$ cat src/rtl/water_pkg.sv
// Shared types and constants for the water-level encoder slice.
package water_pkg;

  localparam int unsigned LEVEL_W = 4;
  localparam logic [LEVEL_W-1:0] LEVEL_FULL = 4'hF;

  typedef enum logic [1:0] {
    S_INIT,
    S_TRACK,
    S_FAULT
  } wl_state_t;

  typedef struct packed {
    logic [LEVEL_W-1:0] cand;
    logic               bubble;
  } decode_t;

endpackage

$ cat src/rtl/water_level_encoder_therm_to_level.sv
// Combinational thermometer decoder: candidate level is the length of the wet run
// starting at probe 0; any wet probe above the first dry one marks a bubble.
module therm_to_level
  import water_pkg::*;
#(
  parameter int unsigned NPROBE = 15
) (
  input  logic [NPROBE-1:0] probe_i,
  output decode_t           dec_c
);

  always_comb begin
    logic run;
    dec_c = '0;
    run   = 1'b1;
    for (int unsigned i = 0; i < NPROBE; i++) begin
      if (probe_i[i] && run) begin
        dec_c.cand = LEVEL_W'(dec_c.cand + LEVEL_W'(1));
      end else if (probe_i[i]) begin
        dec_c.bubble = 1'b1;
      end
      if (!probe_i[i]) begin
        run = 1'b0;
      end
    end
  end

endmodule

$ cat src/rtl/water_level_encoder.sv
// Probe column to debounced 4-bit water level with change strobe and bubble fault.
// Optional LEVEL_HYST_EN: single-step level changes while tracking need twice the stable ticks.
module water_level_encoder
  import water_pkg::*;
#(
  parameter int unsigned NPROBE     = 15,
  parameter int unsigned SAMPLE_DIV = 4,
  parameter int unsigned STABLE_CNT = 3
) (
  input  logic               clk,
  input  logic               reset,
  input  logic [NPROBE-1:0]  probe,
  output logic [LEVEL_W-1:0] water_level,
  output logic               level_valid,
  output logic               level_change,
  output logic               fault
);

  if (NPROBE < 1 || NPROBE > 15) begin : g_bad_nprobe
    $error("water_level_encoder: NPROBE must be 1..15");
  end
  if (SAMPLE_DIV < 1) begin : g_bad_div
    $error("water_level_encoder: SAMPLE_DIV must be >= 1");
  end
  if (STABLE_CNT < 1) begin : g_bad_stable
    $error("water_level_encoder: STABLE_CNT must be >= 1");
  end

`ifdef LEVEL_HYST_EN
  localparam int unsigned CNT_MAX = 2 * STABLE_CNT;
`else
  localparam int unsigned CNT_MAX = STABLE_CNT;
`endif
  localparam int unsigned CNT_W = $clog2(CNT_MAX + 1);
  localparam int unsigned DIV_W = (SAMPLE_DIV > 1) ? $clog2(SAMPLE_DIV) : 1;
  localparam int unsigned LX_W  = LEVEL_W + 1;

  logic [NPROBE-1:0]  sync1_q, sync2_q;
  logic [DIV_W-1:0]   div_q, div_d;
  logic [CNT_W-1:0]   cnt_q, cnt_d;
  decode_t            prev_q, prev_d, dec_c;
  wl_state_t          state_q, state_d;
  logic [LEVEL_W-1:0] level_q, level_d;
  logic               valid_q, valid_d;
  logic               change_q, change_d;
  logic               fault_q, fault_d;
  logic               tick_c, stable_c, track_ok_c;

  therm_to_level #(.NPROBE(NPROBE)) u_therm (
    .probe_i (sync2_q),
    .dec_c   (dec_c)
  );

  assign tick_c = (div_q == DIV_W'(SAMPLE_DIV - 1));

  // Divider and run-length counter of identical decoded samples
  always_comb begin
    div_d  = tick_c ? '0 : DIV_W'(div_q + DIV_W'(1));
    cnt_d  = cnt_q;
    prev_d = prev_q;
    if (tick_c) begin
      prev_d = dec_c;
      if (dec_c == prev_q) begin
        cnt_d = (cnt_q == CNT_W'(CNT_MAX)) ? cnt_q : CNT_W'(cnt_q + CNT_W'(1));
      end else begin
        cnt_d = CNT_W'(1);
      end
    end
  end

  assign stable_c = (cnt_d >= CNT_W'(STABLE_CNT));

`ifdef LEVEL_HYST_EN
  logic [LX_W-1:0] cand_x, lvl_x;
  logic            near_c;
  assign cand_x     = {1'b0, dec_c.cand};
  assign lvl_x      = {1'b0, level_q};
  assign near_c     = (cand_x == LX_W'(lvl_x + LX_W'(1))) || (lvl_x == LX_W'(cand_x + LX_W'(1)));
  assign track_ok_c = near_c ? (cnt_d >= CNT_W'(2 * STABLE_CNT)) : stable_c;
`else
  assign track_ok_c = stable_c;
`endif

  // Level acceptance FSM, only advanced on sample ticks
  always_comb begin
    state_d  = state_q;
    level_d  = level_q;
    valid_d  = valid_q;
    change_d = 1'b0;
    fault_d  = fault_q;
    if (tick_c && stable_c) begin
      unique case (state_q)
        S_INIT: begin
          if (dec_c.bubble) begin
            fault_d = 1'b1;
            state_d = S_FAULT;
          end else begin
            level_d  = dec_c.cand;
            valid_d  = 1'b1;
            change_d = 1'b1;
            state_d  = S_TRACK;
          end
        end
        S_TRACK: begin
          if (dec_c.bubble) begin
            fault_d = 1'b1;
            state_d = S_FAULT;
          end else if (track_ok_c && (dec_c.cand != level_q)) begin
            level_d  = dec_c.cand;
            change_d = 1'b1;
          end
        end
        S_FAULT: begin
          if (!dec_c.bubble) begin
            fault_d  = 1'b0;
            level_d  = dec_c.cand;
            valid_d  = 1'b1;
            change_d = (dec_c.cand != level_q) || !valid_q;
            state_d  = S_TRACK;
          end
        end
        default: state_d = S_INIT;
      endcase
    end
  end

  always_ff @(posedge clk or negedge reset) begin
    if (!reset) begin
      sync1_q <= '0;
      sync2_q <= '0;
      div_q   <= '0;
      cnt_q   <= '0;
      prev_q  <= '0;
    end else begin
      sync1_q <= probe;
      sync2_q <= sync1_q;
      div_q   <= div_d;
      cnt_q   <= cnt_d;
      prev_q  <= prev_d;
    end
  end

  always_ff @(posedge clk or negedge reset) begin
    if (!reset) begin
      state_q  <= S_INIT;
      level_q  <= LEVEL_FULL;
      valid_q  <= 1'b0;
      change_q <= 1'b0;
      fault_q  <= 1'b0;
    end else begin
      state_q  <= state_d;
      level_q  <= level_d;
      valid_q  <= valid_d;
      change_q <= change_d;
      fault_q  <= fault_d;
    end
  end

  assign water_level  = level_q;
  assign level_valid  = valid_q;
  assign level_change = change_q;
  assign fault        = fault_q;

endmodule
$ cat config.mk
export PLATFORM = ihp-sg13g2
export DESIGN_NAME = water_level_encoder
export DESIGN_NICKNAME = d
export VERILOG_FILES = /design/src/rtl/water_pkg.sv /design/src/rtl/water_level_encoder_therm_to_level.sv /design/src/rtl/water_level_encoder.sv
export SDC_FILE = /design/constraint.sdc
export NUM_CORES = 1
export LEC_CHECK = 0
export ABC_AREA = 1
export BUFFER_PORTS_ARGS = -buffer_cell sg13g2_buf_2
export CAP_MARGIN = 0
export CORE_MARGIN = 20
export CORE_UTILIZATION = 50
export CTS_BUF_LIST = sg13g2_buf_2
export DETAILED_ROUTE_END_ITERATION = 8
export PLACE_DENSITY = 0.71
export RECOVER_POWER = 25
export SYNTH_ARGS = -nofsm -noshare
export SYNTH_HDL_FRONTEND = slang
export SYNTH_SLANG_ARGS = --single-unit
$ cat constraint.sdc
create_clock -name clk -period 2 [get_ports clk]
set_input_delay 0.2 -clock clk [delete_from_list [all_inputs] [get_ports clk]]
set_output_delay 0.2 -clock clk [all_outputs]
set_load 0.005 [all_outputs]
==> results.py <==
metrics = {
    "yosys": {
        "synth.ff_latch_count": 48,
        "synth_compound_area_frac": 0.05150,
        "synth_comb_area_leader": "simple AND/OR/NAND/NOR gates",
        "synth_area_leader_cell": "dfrbpq_1",
        "synth-simple-area-share": 0.2301,
        "yosys_warnings": 1,
        "synth_cell_types": 21,
        "synth_area_per_cell_sq_um": 18.41,
        "syn_area_sq_mm": 0.003627,
        "seq_area_frac_synth": 0.6483,
        "yosys-top-cells-area": "dfrbpq_1 (65%), nand2_1 (7.6%), inv_1 (3.8%)",
        "synth_xor_area_frac": 0.02401,
        "yosysTopAreaCellShare": 0.6483,
        "synthesis.instances": 197,
        "synth_mux_area_frac": 0,
        "syn-num-nets": 214,
    },
    "grt": {
        "antenna_found_initial": 0,
        "grt_use_metal3": 0.07031,
        "busiest_layer": "Metal2",
        "grt-ovfl-total": 0,
        "gr-usage-metal4": 0.0009001,
        "grt_pass1_vias": 1339,
        "grt_pass1_wl_um": 7488,
        "metal2_usage": 0.1050,
        "grtUsageTotal": 0.04298,
        "grt_max_degree": 9,
    },
    "outcome": {
        "status": "complete, no violations",
    },
    "die": {
        "die_x_um": 125.2,
        "start_util": 0.5378,
        "ios": 24,
        "num_rows": 21,
        "dieArea_sq_mm": 0.01567,
        "die_h_um": 125.2,
        "tap_cells": 0,
        "core_area_sq_mm": 0.006744,
    },
    "power_and_ir_drop": {
        "p_seq_frac": 0.780,
        "combPwrFrac": 0.066,
        "p_leak_nw": 182.0,
        "p_int_mw": 1.474,
        "p_switching_uw": 252.8,
        "power_density_mw_per_mm2": 411.2,
        "clkPwrFrac": 0.154,
        "ir_worst_vdd_mv": 3.121,
        "swShare": 0.1464,
    },
    "critical_path": {
        "worstReg2RegStart": "sync2_q[1]",
        "crit_type": "register to register",
        "end_kind": "register",
        "path_max_fanout": 7,
        "crit_arrival_ps": 1970,
        "required_ps": 2130,
        "cp-startpoint": "sync2_q[1]",
        "start_kind": "register",
    },
    "clock_network": {
        "clock-root-buffer": "buf_2",
        "h-tree-depth": 3,
        "clock_path_buffers": 2,
        "numCtsBuffers": 9,
        "cts.clk_slew.worst_paths_ps": 60,
        "clk_latency_ps": 250,
        "cts.sinks": 48,
        "cts_tree": "built",
    },
    "timing": {
        "slew_headroom": 0.9102,
        "hold_viol": 0,
        "grt_setup_unrepaired": "true",
        "final_max_slew_viol_count": 0,
        "tightest_slew_ps": 225.1,
        "setup_viol": 0,
        "drv_fanout": 0,
        "finalCritPeriodShare": 0.9211,
        "period_needed_ps": 1842,
        "clock_skew_ps": 9.368,
        "max_freq_ghz": 0.5429,
    },
    "drt": {
        "drtPass1Iterations": 4,
        "ant_nets": 0,
        "routed_wl_um": 4859,
        "metal4WireLength_um": 68,
        "metal2_length_um": 2718,
        "drtIter0Drc": 37,
        "num_vias": 1361,
        "drc": 0,
        "wire_per_inst_um": 18.91,
        "routed_via_density": 5.296,
        "wl_metal3_um": 2072,
    },
    "min_path": {
        "hp-class": "input port to register",
        "hp-start": "probe[6]",
    },
    "final_layout": {
        "area_growth_pct": 15.81,
        "fillers": 344,
        "drive_gt1_frac": 0.1829,
        "finalNetCount": 276,
        "fin_area_sq_mm": 0.004200,
        "n_antenna_cell": 0,
        "final_cells": 257,
    },
    "flow_run": {
        "maxCapViolations": 0,
    },
    "placed_design": {
        "gp_congestion": 0.4871,
        "dpl-instance-area_sq_mm": 0.003881,
        "dp.cells": 228,
        "dp_hpwl_um": 3498,
        "numPortBuffers": 23,
    },
}
## power by group through the flow
stage | logic [mW] | registers, mW | clock network [mW]
global route | 0.126 | 1.35 | 0.310
global placement | 0.0999 | 1.37 | 0
detailed placement | 0.103 | 1.37 | 0
floorplan | 0.0592 | 1.36 | 0
finish | 0.114 | 1.35 | 0.266
CTS | 0.103 | 1.35 | 0.282
## repair_timing
action | in CTS | in global routing
endpoints found under the hold margin | 0 | 10
resized for setup | 0 | 1
setup buffers | 0 | 10
hold buffers | 0 | 10
setup endpoints to repair | 0 | 9
## sequential cells by signal, indices dropped and copies added (netlist names)
register	cells
level_valid	1
sync2_q	15
water_level	4
prev_q	5
cnt_q	2
fault	1
div_q	2
level_change	1
sync1_q	15
state_q	2
## kinds of logic (layout without fill, tap and decap cells)
kind of cell | Yosys count | after routing
xor gates and xnor gates | 6 | 6
buffers and inverters | 27 | 87
AOI/OAI and AO/OA | 20 | 20
DFF | 48 | 48
and+or+nand+nor | 96 | 96
## worst paths after layout
path / slack (ps) / to / cells after the start
worst max-delay path: 160 / water_level[0] / 13
worst min-delay path: 40 / sync1_q[6] / 1
worst max register to register: 160 / water_level[0] / 13
worst min register to register: 200 / sync2_q[4] / 0
max in group asynchronous: 1170 / sync2_q[0] / 4
min in group asynchronous: 200 / sync1_q[12] / 1
## synthesized netlist by cell type
library cell and instances:
o21ai_1 8, xnor2_1 5, or2_1 1, nand4_1 4, dfrbpq_1 48, inv_1 25, nand3_1 14, xor2_1 1
nor2b_1 2, nor3_1 2, buf_1 1, buf_8 1, nand2_1 38, nand2b_1 9, nand2_2 7, nor3_2 4
nor2_1 13, nor2_2 1, a22oi_1 3, nand2b_2 1, a21oi_1 9
## routing by layer
layer,vias to the layer above,share of wire
Metal2,560,0.56
Metal4,0,0.014
Metal5,-,0
Metal3,14,0.43
Metal1,787,-
## final cells by class
type,count,area (sq um),share of cell area
clock buffers,9,81.65,0.01944
repair buffers,53,518.9,0.1235
flip-flops and latches,48,2351,0.5598
multi-input cells,122,1112,0.2648
inverters,25,136.1,0.03240
## through the flow
step / setup WS [ps] / total power, mW / hold WS (ps) / utilization / setup TNS, ps
floorplan: 391.0 / 1.424 / 183.6 / - / 0
global route: -35.23 / 1.784 / 0.3350 / 0.6228 / -94.81
global placement: 177.3 / 1.468 / 183.9 / 0.5755 / 0
CTS: 60.70 / 1.732 / 8.285 / 0.5876 / 0
detailed placement: 84.60 / 1.471 / 184.2 / 0.5755 / 0
finish: 157.9 / 1.727 / 38.38 / 0.6228 / 0
## placed cells by master (no fill, tap or decap), types with 2 or more instances in the layout
cell type,Yosys,routed
nor2_2,1,2
dfrbpq_1,48,48
inv_1,25,25
nand2_2,7,7
buf_1,1,19
nand2_1,38,38
nand4_1,4,4
nand3_1,14,14
nor2_1,13,12
o21ai_1,8,8
a22oi_1,3,3
nor2b_1,2,2
nand2b_1,9,9
nor3_1,2,2
nor3_2,4,4
buf_2,0,33
dlygate4sd3_1,0,10
a21oi_1,9,9
xnor2_1,5,5
## critical path, stage by stage (launching register included)
cell	delay, ps
dfrbpq_1	210
nand2_2	100
nor2_2	90
nand4_1	90
buf_2	110
nor3_2	100
nand3_1	170
o21ai_1	140
nand2_2	120
xnor2_1	140
nor3_2	170
buf_1	150
nand3_1	90
nand2_1	50
Note: power is estimated with default switching activity, not from simulation.
